`src/rtl/otfs_pkg.sv`:
```
// Shared constants and types for the OTFS receive back-end (32-QAM symbol packing).
package otfs_pkg;

  localparam int QAM_BITS_PER_SYM = 5;
  localparam int BYTE_W           = 8;
  // Worst case between cycles is 7 leftover bits plus one fresh symbol.
  localparam int ACC_W            = 12;
  localparam int FILL_W           = 4;

  typedef enum logic {
    PACK   = 1'b0,
    RESYNC = 1'b1
  } pack_state_e;

endpackage

```
`src/rtl/packer_fifo.sv`:
```
// First-word-fall-through FIFO; a push on a full FIFO succeeds only alongside a pop.
module packer_fifo #(
  parameter int DEPTH = 8,
  parameter int WIDTH = 9
) (
  input  logic             clk,
  input  logic             rst_n,
  input  logic             push_i,
  input  logic [WIDTH-1:0] data_i,
  input  logic             pop_i,
  output logic [WIDTH-1:0] data_o,
  output logic             full_o,
  output logic             empty_o
);

  localparam int AW = $clog2(DEPTH);

  logic [WIDTH-1:0] mem_q [DEPTH];
  logic [AW:0]      wr_q, rd_q;
  logic             do_push, do_pop;

  assign empty_o = (wr_q == rd_q);
  assign full_o  = (wr_q[AW] != rd_q[AW]) && (wr_q[AW-1:0] == rd_q[AW-1:0]);
  assign do_pop  = pop_i && !empty_o;
  assign do_push = push_i && (!full_o || do_pop);

  always_ff @(posedge clk or negedge rst_n) begin
    if (!rst_n) begin
      wr_q <= '0;
      rd_q <= '0;
    end else begin
      // NOTE: sequential state uses non-blocking assignments so every register samples pre-edge values.
      if (do_push) wr_q <= wr_q + 1'b1;
      if (do_pop)  rd_q <= rd_q + 1'b1;
    end
  end

  // NOTE: storage is deliberately not reset; the pointers alone define which entries are valid.
  always_ff @(posedge clk) begin
    if (do_push) mem_q[wr_q[AW-1:0]] <= data_i;
  end

  assign data_o = empty_o ? '0 : mem_q[rd_q[AW-1:0]];

endmodule

```
`src/rtl/qam_symbol_packer.sv`:
```
// Packs 5-bit 32-QAM symbols MSB-first into bytes with frame marking and overflow resync.
// Optional FrameCount output is enabled by defining QAM_PACKER_FRAME_CNT_EN.
module qam_symbol_packer
  import otfs_pkg::*;
#(
  parameter int SYMS_PER_FRAME = 64,
  parameter int FIFO_DEPTH     = 8
) (
  input  logic        Clk,
  input  logic        Rst_n,
  input  logic        QAMDemodDataValid,
  input  logic [4:0]  QAMDemodData,
  input  logic        ByteReady,
  output logic        ByteValid,
  output logic [7:0]  ByteData,
  output logic        ByteLast,
  output logic        Overflow
`ifdef QAM_PACKER_FRAME_CNT_EN
  ,
  output logic [15:0] FrameCount
`endif
);

  localparam int CNT_W = $clog2(SYMS_PER_FRAME);

  if (SYMS_PER_FRAME % 8 != 0) begin : g_bad_frame
    $error("SYMS_PER_FRAME must be a multiple of 8");
  end
  if (FIFO_DEPTH < 2 || (FIFO_DEPTH & (FIFO_DEPTH - 1)) != 0) begin : g_bad_depth
    $error("FIFO_DEPTH must be a power of 2 and at least 2");
  end

  pack_state_e       state_q, state_d;
  logic [ACC_W-1:0]  acc_q, acc_d, ins;
  logic [FILL_W-1:0] fill_q, fill_d;
  logic [CNT_W-1:0]  cnt_q, cnt_d;
  logic              ovf_q, ovf_d;
  logic              frame_end, byte_rdy, pop, push;
  logic [BYTE_W:0]   push_data, fifo_dout;
  logic              fifo_full, fifo_empty;

  assign pop       = !fifo_empty && ByteReady;
  assign frame_end = (cnt_q == CNT_W'(SYMS_PER_FRAME - 1));
  assign byte_rdy  = (fill_q + FILL_W'(QAM_BITS_PER_SYM)) >= FILL_W'(BYTE_W);
  // New symbol lands directly below the bits already held.
  assign ins       = acc_q | ({QAMDemodData, (ACC_W - QAM_BITS_PER_SYM)'(0)} >> fill_q);

  always_comb begin
    state_d   = state_q;
    acc_d     = acc_q;
    fill_d    = fill_q;
    cnt_d     = cnt_q;
    ovf_d     = ovf_q;
    push      = 1'b0;
    push_data = '0;
    // NOTE: every comb output gets a default first, so no path can infer a latch.
    if (QAMDemodDataValid) begin
      cnt_d = frame_end ? '0 : cnt_q + CNT_W'(1);
      unique case (state_q)
        PACK: begin
          if (!byte_rdy) begin
            acc_d  = ins;
            fill_d = fill_q + FILL_W'(QAM_BITS_PER_SYM);
          end else if (fifo_full && !pop) begin
            // Dropped byte: skip the rest of this frame unless it just ended.
            ovf_d   = 1'b1;
            acc_d   = '0;
            fill_d  = '0;
            state_d = frame_end ? PACK : RESYNC;
          end else begin
            push      = 1'b1;
            push_data = {frame_end, ins[ACC_W-1 -: BYTE_W]};
            acc_d     = {ins[ACC_W-BYTE_W-1:0], BYTE_W'(0)};
            fill_d    = fill_q + FILL_W'(QAM_BITS_PER_SYM) - FILL_W'(BYTE_W);
          end
        end
        RESYNC: begin
          if (frame_end) begin
            state_d = PACK;
            acc_d   = '0;
            fill_d  = '0;
          end
        end
        default: state_d = PACK;
      endcase
    end
  end

  always_ff @(posedge Clk or negedge Rst_n) begin
    if (!Rst_n) begin
      state_q <= PACK;
      acc_q   <= '0;
      fill_q  <= '0;
      cnt_q   <= '0;
      ovf_q   <= 1'b0;
    end else begin
      state_q <= state_d;
      acc_q   <= acc_d;
      fill_q  <= fill_d;
      cnt_q   <= cnt_d;
      ovf_q   <= ovf_d;
    end
  end

  packer_fifo #(
    .DEPTH (FIFO_DEPTH),
    .WIDTH (BYTE_W + 1)
  ) u_fifo (
    .clk     (Clk),
    .rst_n   (Rst_n),
    .push_i  (push),
    .data_i  (push_data),
    .pop_i   (pop),
    .data_o  (fifo_dout),
    .full_o  (fifo_full),
    .empty_o (fifo_empty)
  );

  assign ByteValid = !fifo_empty;
  assign ByteData  = fifo_dout[BYTE_W-1:0];
  assign ByteLast  = fifo_dout[BYTE_W];
  assign Overflow  = ovf_q;

`ifdef QAM_PACKER_FRAME_CNT_EN
  logic [15:0] frame_cnt_q;

  always_ff @(posedge Clk or negedge Rst_n) begin
    if (!Rst_n) begin
      frame_cnt_q <= '0;
    end else if (pop && fifo_dout[BYTE_W]) begin
      frame_cnt_q <= frame_cnt_q + 16'd1;
    end
  end

  assign FrameCount = frame_cnt_q;
`endif

endmodule

```
`config.mk`:
```
export PLATFORM = ihp-sg13g2
export DESIGN_NAME = qam_symbol_packer
export DESIGN_NICKNAME = d
export VERILOG_FILES = /design/src/rtl/otfs_pkg.sv /design/src/rtl/packer_fifo.sv /design/src/rtl/qam_symbol_packer.sv
export SDC_FILE = /design/constraint.sdc
export NUM_CORES = 1
export LEC_CHECK = 0
export BUFFER_PORTS_ARGS = -buffer_cell sg13g2_buf_2
export CORE_MARGIN = 17
export CORE_UTILIZATION = 65
export DETAILED_ROUTE_END_ITERATION = 8
export PLACE_DENSITY = 0.94
export SYNTH_ARGS = -nofsm -noshare
export SYNTH_HDL_FRONTEND = slang
export SYNTH_SLANG_ARGS = --single-unit
export TNS_END_PERCENT = 10
```
`constraint.sdc`:
```
create_clock -name Clk -period 2.86 [get_ports Clk]
set_clock_uncertainty 0.2 [all_clocks]
set_input_delay 0.572 -clock Clk [delete_from_list [all_inputs] [get_ports Clk]]
set_output_delay 0.572 -clock Clk [all_outputs]
set_load 0.02 [all_outputs]
```
==> results of run 1 <==
[report_power, final]
group	internal (uW)	switching, uW
logic	593	601
registers	2330	155
clock network	432	343
total	3350	1100
[layer usage]
layer   routed length [um]  part of all wire  global-route usage
Metal2                8337              0.57              0.2397
Metal3                5764              0.39              0.1258
Metal4                 574             0.039            0.002503
Metal5                   4           0.00027                   0
[area by class of cell]
class	count	area [um^2]	area share
multi-input cells	274	3707	0.3643
flip-flops and latches	103	5046	0.4959
clock inverters	9	48.99	0.004815
clock buffers	17	391.9	0.03852
inverters	13	72.58	0.007133
tie cells	72	522.5	0.05135
repair buffers	48	386.5	0.03798
[worst max-delay path, stage by stage, from the launching register on]
cell and delay, ns:
dfrbpq_1 0.31, buf_1 0.41, mux4_1 0.36, nand2b_1 0.06
a21oi_1 0.07, buf_2 0.11
[Yosys cell counts (all sizes together)]
cell | instances | area (um^2)
and4 | 1 | 14.52
dfrbpq | 103 | 5046
nor4 | 3 | 43.55
o21ai | 16 | 145.2
mux2 | 66 | 1198
buf | 39 | 497.1
and2 | 9 | 81.65
inv | 13 | 72.58
nand2 | 23 | 166.9
nor3 | 2 | 25.40
xnor2 | 11 | 159.7
and3 | 2 | 25.40
a22oi | 7 | 75.94
nor2b | 7 | 63.50
nor2 | 27 | 199.6
nand4 | 8 | 87.09
nand3 | 5 | 45.36
xor2 | 6 | 87.09
nand2b | 11 | 99.79
tiehi | 1 | 7.258
or2 | 2 | 18.14
a21oi | 43 | 395.5
a21o | 7 | 88.91
mux4 | 18 | 685.8
[state kept, by name, indices dropped and copies added, names as in the netlist]
signal	count
fill_q	3
u_fifo.wr_q	4
state_q	1
u_fifo.mem_q	72
cnt_q	6
Overflow	1
u_fifo.rd_q	4
acc_q	12
[through the flow]
step,setup WS (ns),power (uW)
final,0.4353,4454
after global routing,0.3466,4647
after CTS,0.4271,4459
after detailed placement,0.6220,3683
after global placement,0.6974,3636
after floorplan,1.163,3519
[kinds of logic after synthesis]
logic type / count (synthesis) / share of synthesized area
other: 1 / 0.0007779
DFF: 103 / 0.5409
AOI/OAI and AO/OA: 73 / 0.07563
buffers and inverters: 52 / 0.06107
and+or+nand+nor: 100 / 0.09335
xor gates and xnor gates: 17 / 0.02645
muxes: 84 / 0.2019
[final timing paths]
check	startpoint	end	slack, ns
min in group asynchronous	Rst_n	acc_q[6]	0.29
setup reg to reg	u_fifo.rd_q[0]	u_fifo.mem_q[1][5]	0.96
hold reg to reg	acc_q[4]	acc_q[4]	0.08
hold / removal	acc_q[4]	acc_q[4]	0.08
setup / recovery	u_fifo.rd_q[0]	ByteData[7]	0.44
max in group asynchronous	Rst_n	fill_q[0]	1.63
==> impl_metrics.env, run 1 <==
export IMPL_status="complete, but fails checks"
export IMPL_violations="max-fanout violations"
export IMPL_holdWs_ns=0.08262
export IMPL_htree_levels=4
export IMPL_synth_cell_area_um2=9330
export IMPL_crit_required_ns=2.09
export IMPL_cts_num_sinks=103
export IMPL_ctsHoldBuffers=0
export IMPL_placed_cells=510
export IMPL_ys_warnings_count=1
export IMPL_drv_slew=0
export IMPL_clockRootBuffer="buf_4"
export IMPL_min_path_type="flop to flop"
export IMPL_drt_iter0_drc=233
export IMPL_numCtsBuffers=17
export IMPL_routabilityCongestion=0.4555
export IMPL_rsz0062_at_grt="false"
export IMPL_layout_drive_gt1_share=0.08022
export IMPL_cts_setup_buffers=0
export IMPL_synth_cell_types=32
export IMPL_nWellTaps=0
export IMPL_cts_tree="done"
export IMPL_area_growth_pct=9.063
export IMPL_postSynthCellCount=430
export IMPL_grt_overflow_total=0
export IMPL_syn_avg_cell_area_um2=21.70
export IMPL_die_area_um2=23660
export IMPL_rows=31
export IMPL_die_w_um=153.8
export IMPL_place_hpwl_um=11160
export IMPL_initial_core_util=0.6661
export IMPL_vdd_drop_max_mv=4.747
export IMPL_die_h_um=153.8
export IMPL_final_cell_count_no_fill=536
export IMPL_setup_viol=0
export IMPL_fmax_mhz=412.4
export IMPL_clkTransAtPathRegs_ns=0.04
export IMPL_fin_crit_ns=2.425
export IMPL_final_cell_mix="103 x dfrbpq_1, 72 x tiehi, 66 x mux2_1, 42 x a21oi_1, 27 x buf_1"
export IMPL_yosysSeqAreaShare=0.5409
export IMPL_r2r_cells=7
export IMPL_cp_start_kind="flop"
export IMPL_grt_first_pass_wirelength_um=23690
export IMPL_grt_usage=0.08856
export IMPL_final_antenna_net_count=0
export IMPL_io_pins=20
export IMPL_crit_type="flop to output port"
export IMPL_period_share=0.8478
export IMPL_critPathMaxFanout=8
export IMPL_clkLatencyLatePin_ns=0.34
export IMPL_fin_tns_setup_ns=0
export IMPL_fin_util=0.7265
export IMPL_tightest_slew_ns=0.4914
export IMPL_vias=3407
export IMPL_cap_violations=0
export IMPL_drv_fanout=1
export IMPL_relSlewSlack=0.8040
export IMPL_num_nets_final=538
export IMPL_power_density_nw_per_um2=437.8
export IMPL_worstHoldPathCells=2
export IMPL_cp_end_kind="output port"
export IMPL_grt_pass1_vias=3547
export IMPL_grt_max_degree=17
export IMPL_max_clock_path_buffers=2
export IMPL_drc=0
export IMPL_place_area_um2=9734
export IMPL_fin_area_um2=10180
export IMPL_cp_arrival_ns=1.65
export IMPL_drt_first_pass_iters=4
export IMPL_wl_um=14680
export IMPL_fillerInstances=533
export IMPL_hold_viol_final=0
export IMPL_port_buffers=19
export IMPL_wl_per_cell_um=27.39
export IMPL_total_leakage_power_uw=0.3108
export IMPL_antenna_cells=0
export IMPL_final_common_cell="dfrbpq_1"
export IMPL_antenna_found_initial=0
export IMPL_avgViaCountPerCell=6.356
export IMPL_core_um2=14010
export IMPL_synth_seq_cells=103
export IMPL_cts_repair_resized=0
Power figures use the tool's default switching activity.
==> inputs of run 2 (changes only) <==
--- a/config.mk
+++ b/config.mk
@@ -7,9 +7,9 @@
 export LEC_CHECK = 0
 export BUFFER_PORTS_ARGS = -buffer_cell sg13g2_buf_2
 export CORE_MARGIN = 17
-export CORE_UTILIZATION = 65
+export CORE_UTILIZATION = 61
 export DETAILED_ROUTE_END_ITERATION = 8
-export PLACE_DENSITY = 0.94
+export PLACE_DENSITY = 0.89
 export SYNTH_ARGS = -nofsm -noshare
 export SYNTH_HDL_FRONTEND = slang
 export SYNTH_SLANG_ARGS = --single-unit
==> constraint.sdc (replaced) <==
create_clock -name Clk -period 2.3 [get_ports Clk]
set_clock_uncertainty 0.2 [all_clocks]
set_input_delay 0.46 -clock Clk [delete_from_list [all_inputs] [get_ports Clk]]
set_output_delay 0.46 -clock Clk [all_outputs]
set_load 0.02 [all_outputs]
==> impl_metrics.env, run 2 (synthesis gave the netlist of run 1 again) <==
export IMPL_status="complete, but fails checks"
export IMPL_violations="max-fanout violations"
export IMPL_io_pins=20
export IMPL_p_sw_frac=0.2491
export IMPL_fmax_mhz=472.6
export IMPL_ctsHoldBuffers=0
export IMPL_antenna_cells=0
export IMPL_place_hpwl_um=11460
export IMPL_critPathMaxStageDelay_ns=0.31
export IMPL_cp_end_kind="output port"
export IMPL_fin_tns_setup_ns=0
export IMPL_htree_levels=4
export IMPL_antenna_found_initial=0
export IMPL_cp_start_kind="flop"
export IMPL_grt_pass1_vias=3599
export IMPL_largest_reg_flops=72
export IMPL_die_w_um=157.7
export IMPL_die_h_um=157.7
export IMPL_grt_overflow_total=0
export IMPL_drt_iter0_drc=332
export IMPL_wl_um=14790
export IMPL_cpMostUsedCell="buf_2"
export IMPL_cts_num_sinks=103
export IMPL_grt_usage=0.08475
export IMPL_cpMaxStageDelayCell="dfrbpq_1"
export IMPL_min_path_type="flop to flop"
export IMPL_vias=3444
export IMPL_total_leakage_power_uw=0.3572
export IMPL_area_growth_pct=9.782
export IMPL_max_clock_path_buffers=2
export IMPL_cp_arrival_ns=1.46
export IMPL_worstPathCellList="buf_2, mux4_1, nand2b_1, a21oi_1, buf_2"
export IMPL_route_metal4_wl_um=715
export IMPL_fin_crit_ns=2.116
export IMPL_worst_slack_ns=0.1842
export IMPL_dr_wl_metal3_um=6180
export IMPL_drv_slew=0
export IMPL_num_nets_final=546
export IMPL_cts_repair_resized=0
export IMPL_rsz0062_at_grt="false"
export IMPL_wl_per_cell_um=27.18
export IMPL_rows=32
export IMPL_cts_tree="done"
export IMPL_die_area_um2=24860
export IMPL_critPathMaxFanout=7
export IMPL_layout_drive_gt1_share=0.08824
export IMPL_nWellTaps=0
export IMPL_avgViaCountPerCell=6.331
export IMPL_grt_first_pass_wirelength_um=23670
export IMPL_period_share=0.9199
export IMPL_drc=0
export IMPL_share_comb_of_total_power=0.272
export IMPL_port_buffers=19
export IMPL_hold_viol_final=0
export IMPL_fin_util=0.6864
export IMPL_initial_core_util=0.6252
export IMPL_power_density_nw_per_um2=543.2
export IMPL_cap_violations=0
export IMPL_final_common_cell="dfrbpq_1"
export IMPL_clkTransAtPathRegs_ns=0.04
export IMPL_final_cell_mix="103 x dfrbpq_1, 72 x tiehi, 66 x mux2_1, 42 x a21oi_1, 30 x buf_1"
export IMPL_place_ws_ns=0.2418
export IMPL_final_antenna_net_count=0
export IMPL_crit_required_ns=1.64
export IMPL_p_clk_frac=0.174
export IMPL_grt_max_degree=17
export IMPL_p_int_uw=4177
export IMPL_power_switching_uw=1386
export IMPL_cts_setup_buffers=0
export IMPL_relSlewSlack=0.7874
export IMPL_numCtsBuffers=17
export IMPL_vdd_drop_max_mv=4.474
export IMPL_core_um2=14920
export IMPL_clockRootBuffer="buf_4"
export IMPL_wl_metal2_um=7856
export IMPL_setup_viol=0
export IMPL_routabilityCongestion=0.4640
export IMPL_crit_type="flop to output port"
export IMPL_drt_first_pass_iters=4
export IMPL_clkLatencyLatePin_ns=0.34
export IMPL_drv_fanout=1
export IMPL_pwr_share_seq=0.554
export IMPL_tightest_slew_ns=0.5330
==> run 2: critical path, delay by kind of cell, from the launching register on <==
kind	cells	cell delay (ns)
AOI/OAI and AO/OA	1	0.08
buffers and inverters	2	0.37
DFF	1	0.31
muxes	1	0.30
and+or+nand+nor	1	0.05
==> run 2: layer usage <==
layer   up-vias  GRT usage  share of wire
Metal5        -          0         0.0024
Metal4        6   0.003311          0.048
Metal3      133     0.1256           0.42
Metal2     1553     0.2213           0.53
Metal1     1752          -              -
==> run 2: cell type report <==
cell class                      count  area (um^2)
Fill cell                         639         4679
Inverter                           13        72.58
Sequential cell                   103         5046
Clock buffer                       17        391.9
Timing Repair Buffer               56        453.6
Clock inverter                      9        48.99
Tie cell                           72        522.5
Multi-Input combinational cell    274         3707
==> run 2: worst paths after layout <==
| kind | startpoint | endpoint | slack, ns | depth (start not counted) |
|---|---|---|---|---|
| worst max-delay path | u_fifo.rd_q[0] | ByteData[2] | 0.18 | 5 |
| worst max register to register | u_fifo.rd_q[2] | u_fifo.mem_q[0][8] | 0.45 | 6 |
| worst min register to register | acc_q[1] | acc_q[1] | 0.07 | 1 |
| min in group asynchronous | Rst_n | cnt_q[3] | 0.10 | 1 |
| max in group asynchronous | Rst_n | acc_q[0] | 1.27 | 3 |
| worst min-delay path | acc_q[1] | acc_q[1] | 0.07 | 1 |
==> run 2: per-stage QoR <==
step                hold WS [ns]  instance area (um^2)  total power, uW  cells
CTS                      0.07759                 10240             5572    544
global placement         0.06555                  9798             4541    518
finish                   0.07378                 10240             5563    544
floorplan                0.05439                  9845             4375    501
global route             0.07382                 10240             5801    544
detailed placement       0.06711                  9798             4609    518
==> run 2: power groups by stage <==
stage	logic [uW]	registers, uW	clock network (uW)
2_1_floorplan	1360	3010	0
3_3_place_gp	1450	3100	0
3_5_place_dp	1500	3110	0
4_1_cts	1510	3080	985
5_1_grt	1640	3110	1050
6_report	1510	3080	969
==> inputs of run 3 (changes only) <==
==> constraint.sdc (replaced) <==
create_clock -name Clk -period 2.3 [get_ports Clk]
set_clock_uncertainty 0.2 [all_clocks]
set_input_delay 0.23 -clock Clk [delete_from_list [all_inputs] [get_ports Clk]]
set_output_delay 0.23 -clock Clk [all_outputs]
set_load 0.02 [all_outputs]
==> impl_metrics.env, run 3 (synthesis gave the netlist of run 1 again) <==
export IMPL_crit_family="buffers and inverters"
export IMPL_hold_viol_final=0
export IMPL_fillerInstances=671
export IMPL_die_w_um=157.7
export IMPL_antenna_found_initial=0
export IMPL_finalPower_uw=5584
export IMPL_drv_slew=0
export IMPL_worstHoldPathCells=5
export IMPL_cts_repair_resized=0
export IMPL_place_ws_ns=0.3083
export IMPL_max_clock_path_buffers=2
export IMPL_antenna_cells=0
export IMPL_die_area_um2=24860
export IMPL_min_from="QAMDemodData[0]"
export IMPL_grt_first_pass_wirelength_um=24290
export IMPL_routabilityCongestion=0.4610
export IMPL_worstPathCellList="buf_1, mux4_1, nand2b_1, a21oi_1, buf_2"
export IMPL_avgViaCountPerCell=6.384
export IMPL_tightest_slew_ns=0.5269
export IMPL_vdd_drop_max_mv=4.957
export IMPL_fin_util=0.6875
export IMPL_drv_fanout=1
export IMPL_grt_max_degree=17
export IMPL_drt_iter0_drc=207
export IMPL_final_cell_mix="103 x dfrbpq_1, 72 x tiehi, 66 x mux2_1, 42 x a21oi_1, 33 x buf_1"
export IMPL_vias=3473
export IMPL_num_nets_final=546
export IMPL_layout_drive_gt1_share=0.07721
export IMPL_cp_end_kind="output port"
export IMPL_cts_tree="done"
export IMPL_htree_levels=4
export IMPL_fin_tns_setup_ns=0
export IMPL_cts_num_sinks=103
export IMPL_initial_core_util=0.6252
export IMPL_setup_worst_path_start="u_fifo.rd_q[0]"
export IMPL_status="complete, but fails checks"
export IMPL_drt_first_pass_iters=4
export IMPL_critPathMaxStageDelay_ns=0.35
export IMPL_die_h_um=157.7
export IMPL_nWellTaps=0
export IMPL_r2r_cells=6
export IMPL_crit_type="flop to output port"
export IMPL_final_common_cell="dfrbpq_1"
export IMPL_place_hpwl_um=11360
export IMPL_core_um2=14920
export IMPL_wl_um=14930
export IMPL_total_leakage_power_uw=0.3497
export IMPL_fin_crit_ns=2.057
export IMPL_rows=32
export IMPL_clockRootBuffer="buf_4"
export IMPL_cp_arrival_ns=1.63
export IMPL_relSlewSlack=0.7899
export IMPL_wl_per_cell_um=27.44
export IMPL_clkTransAtPathRegs_ns=0.04
export IMPL_rsz0062_at_grt="false"
export IMPL_clkLatencyLatePin_ns=0.35
export IMPL_fmax_mhz=486.2
export IMPL_cap_violations=0
export IMPL_setup_viol=0
export IMPL_grt_usage=0.08690
export IMPL_crit_required_ns=1.87
export IMPL_period_share=0.8943
export IMPL_numCtsBuffers=17
export IMPL_violations="max-fanout violations"
export IMPL_port_buffers=19
export IMPL_r2r_start="state_q"
export IMPL_cp_start_kind="flop"
export IMPL_drc=0
export IMPL_io_pins=20
export IMPL_min_path_type="input port to flop"
export IMPL_grt_overflow_total=0
export IMPL_area_growth_pct=9.957
export IMPL_final_antenna_net_count=0
export IMPL_power_density_nw_per_um2=544.3
export IMPL_cpMaxStageDelayCell="dfrbpq_1"
export IMPL_largest_reg_flops=72
export IMPL_crit_cells=5
export IMPL_crit_buf_inv=2
export IMPL_critPathMaxFanout=8
export IMPL_grt_pass1_vias=3630
export IMPL_worst_slack_ns=0.2432
-- run 3: cell count changes in the layout (fill, tap and decap cells not counted) --
cell           before  now
buf_2              26   20
buf_1              30   33
dlygate4sd3_1       0    3
-- run 3: path summary, 6_finish.rpt --
| kind | to | slack, ns |
|---|---|---|
| max reg2reg | u_fifo.mem_q[3][5] | 0.46 |
| min in group asynchronous | cnt_q[0] | 0.28 |
| max | ByteData[4] | 0.24 |
| max in group asynchronous | fill_q[2] | 1.11 |
| min | acc_q[8] | 0.05 |
| min reg2reg | acc_q[1] | 0.08 |
-- run 3: report_power, final --
| group | switching (uW) | internal [uW] | total [uW] |
|---|---|---|---|
| combinational | 780 | 744 | 1520 |
| clock | 429 | 537 | 966 |
| sequential | 196 | 2900 | 3090 |
| total | 1400 | 4180 | 5580 |
-- run 3: final cells by class --
| cell class | instances | area (um^2) | area share |
|---|---|---|---|
| Clock buffer | 17 | 391.9 | 0.03820 |
| Clock inverter | 9 | 48.99 | 0.004775 |
| Inverter | 13 | 72.58 | 0.007075 |
| Multi-Input combinational cell | 274 | 3707 | 0.3613 |
| Sequential cell | 103 | 5046 | 0.4919 |
| Tie cell | 72 | 522.5 | 0.05094 |
| Timing Repair Buffer | 56 | 469.9 | 0.04581 |
-- run 3: repair_timing --
item,CTS,global route
hold endpoints to repair,10,0
setup buffers,0,0
hold buffers,3,0
-- run 3: metal layers --
metal	vias up	wire (um)	track usage
Metal3	99	6024	0.1266
Metal5	-	0	0
Metal2	1621	8472	0.2316
Metal4	0	432	0.001471
Metal1	1753	-	-
-- run 3: worst reg2reg max path, stage by stage (launching register included) --
cell      delay (ns)
dfrbpq_1        0.21
nor2b_1         0.26
buf_1           0.20
nand4_1         0.15
a21oi_1         0.19
buf_1           0.29
mux2_1          0.22
-- run 3: per-stage QoR --
stage | cells | cell area, um^2 | hold slack [ns]
after floorplan | 501 | 9845 | 0.05439
after global placement | 515 | 9769 | 0.06820
after detailed placement | 515 | 9769 | 0.07022
after CTS | 544 | 10260 | 0.03404
after global routing | 544 | 10260 | 0.01875
final | 544 | 10260 | 0.04992
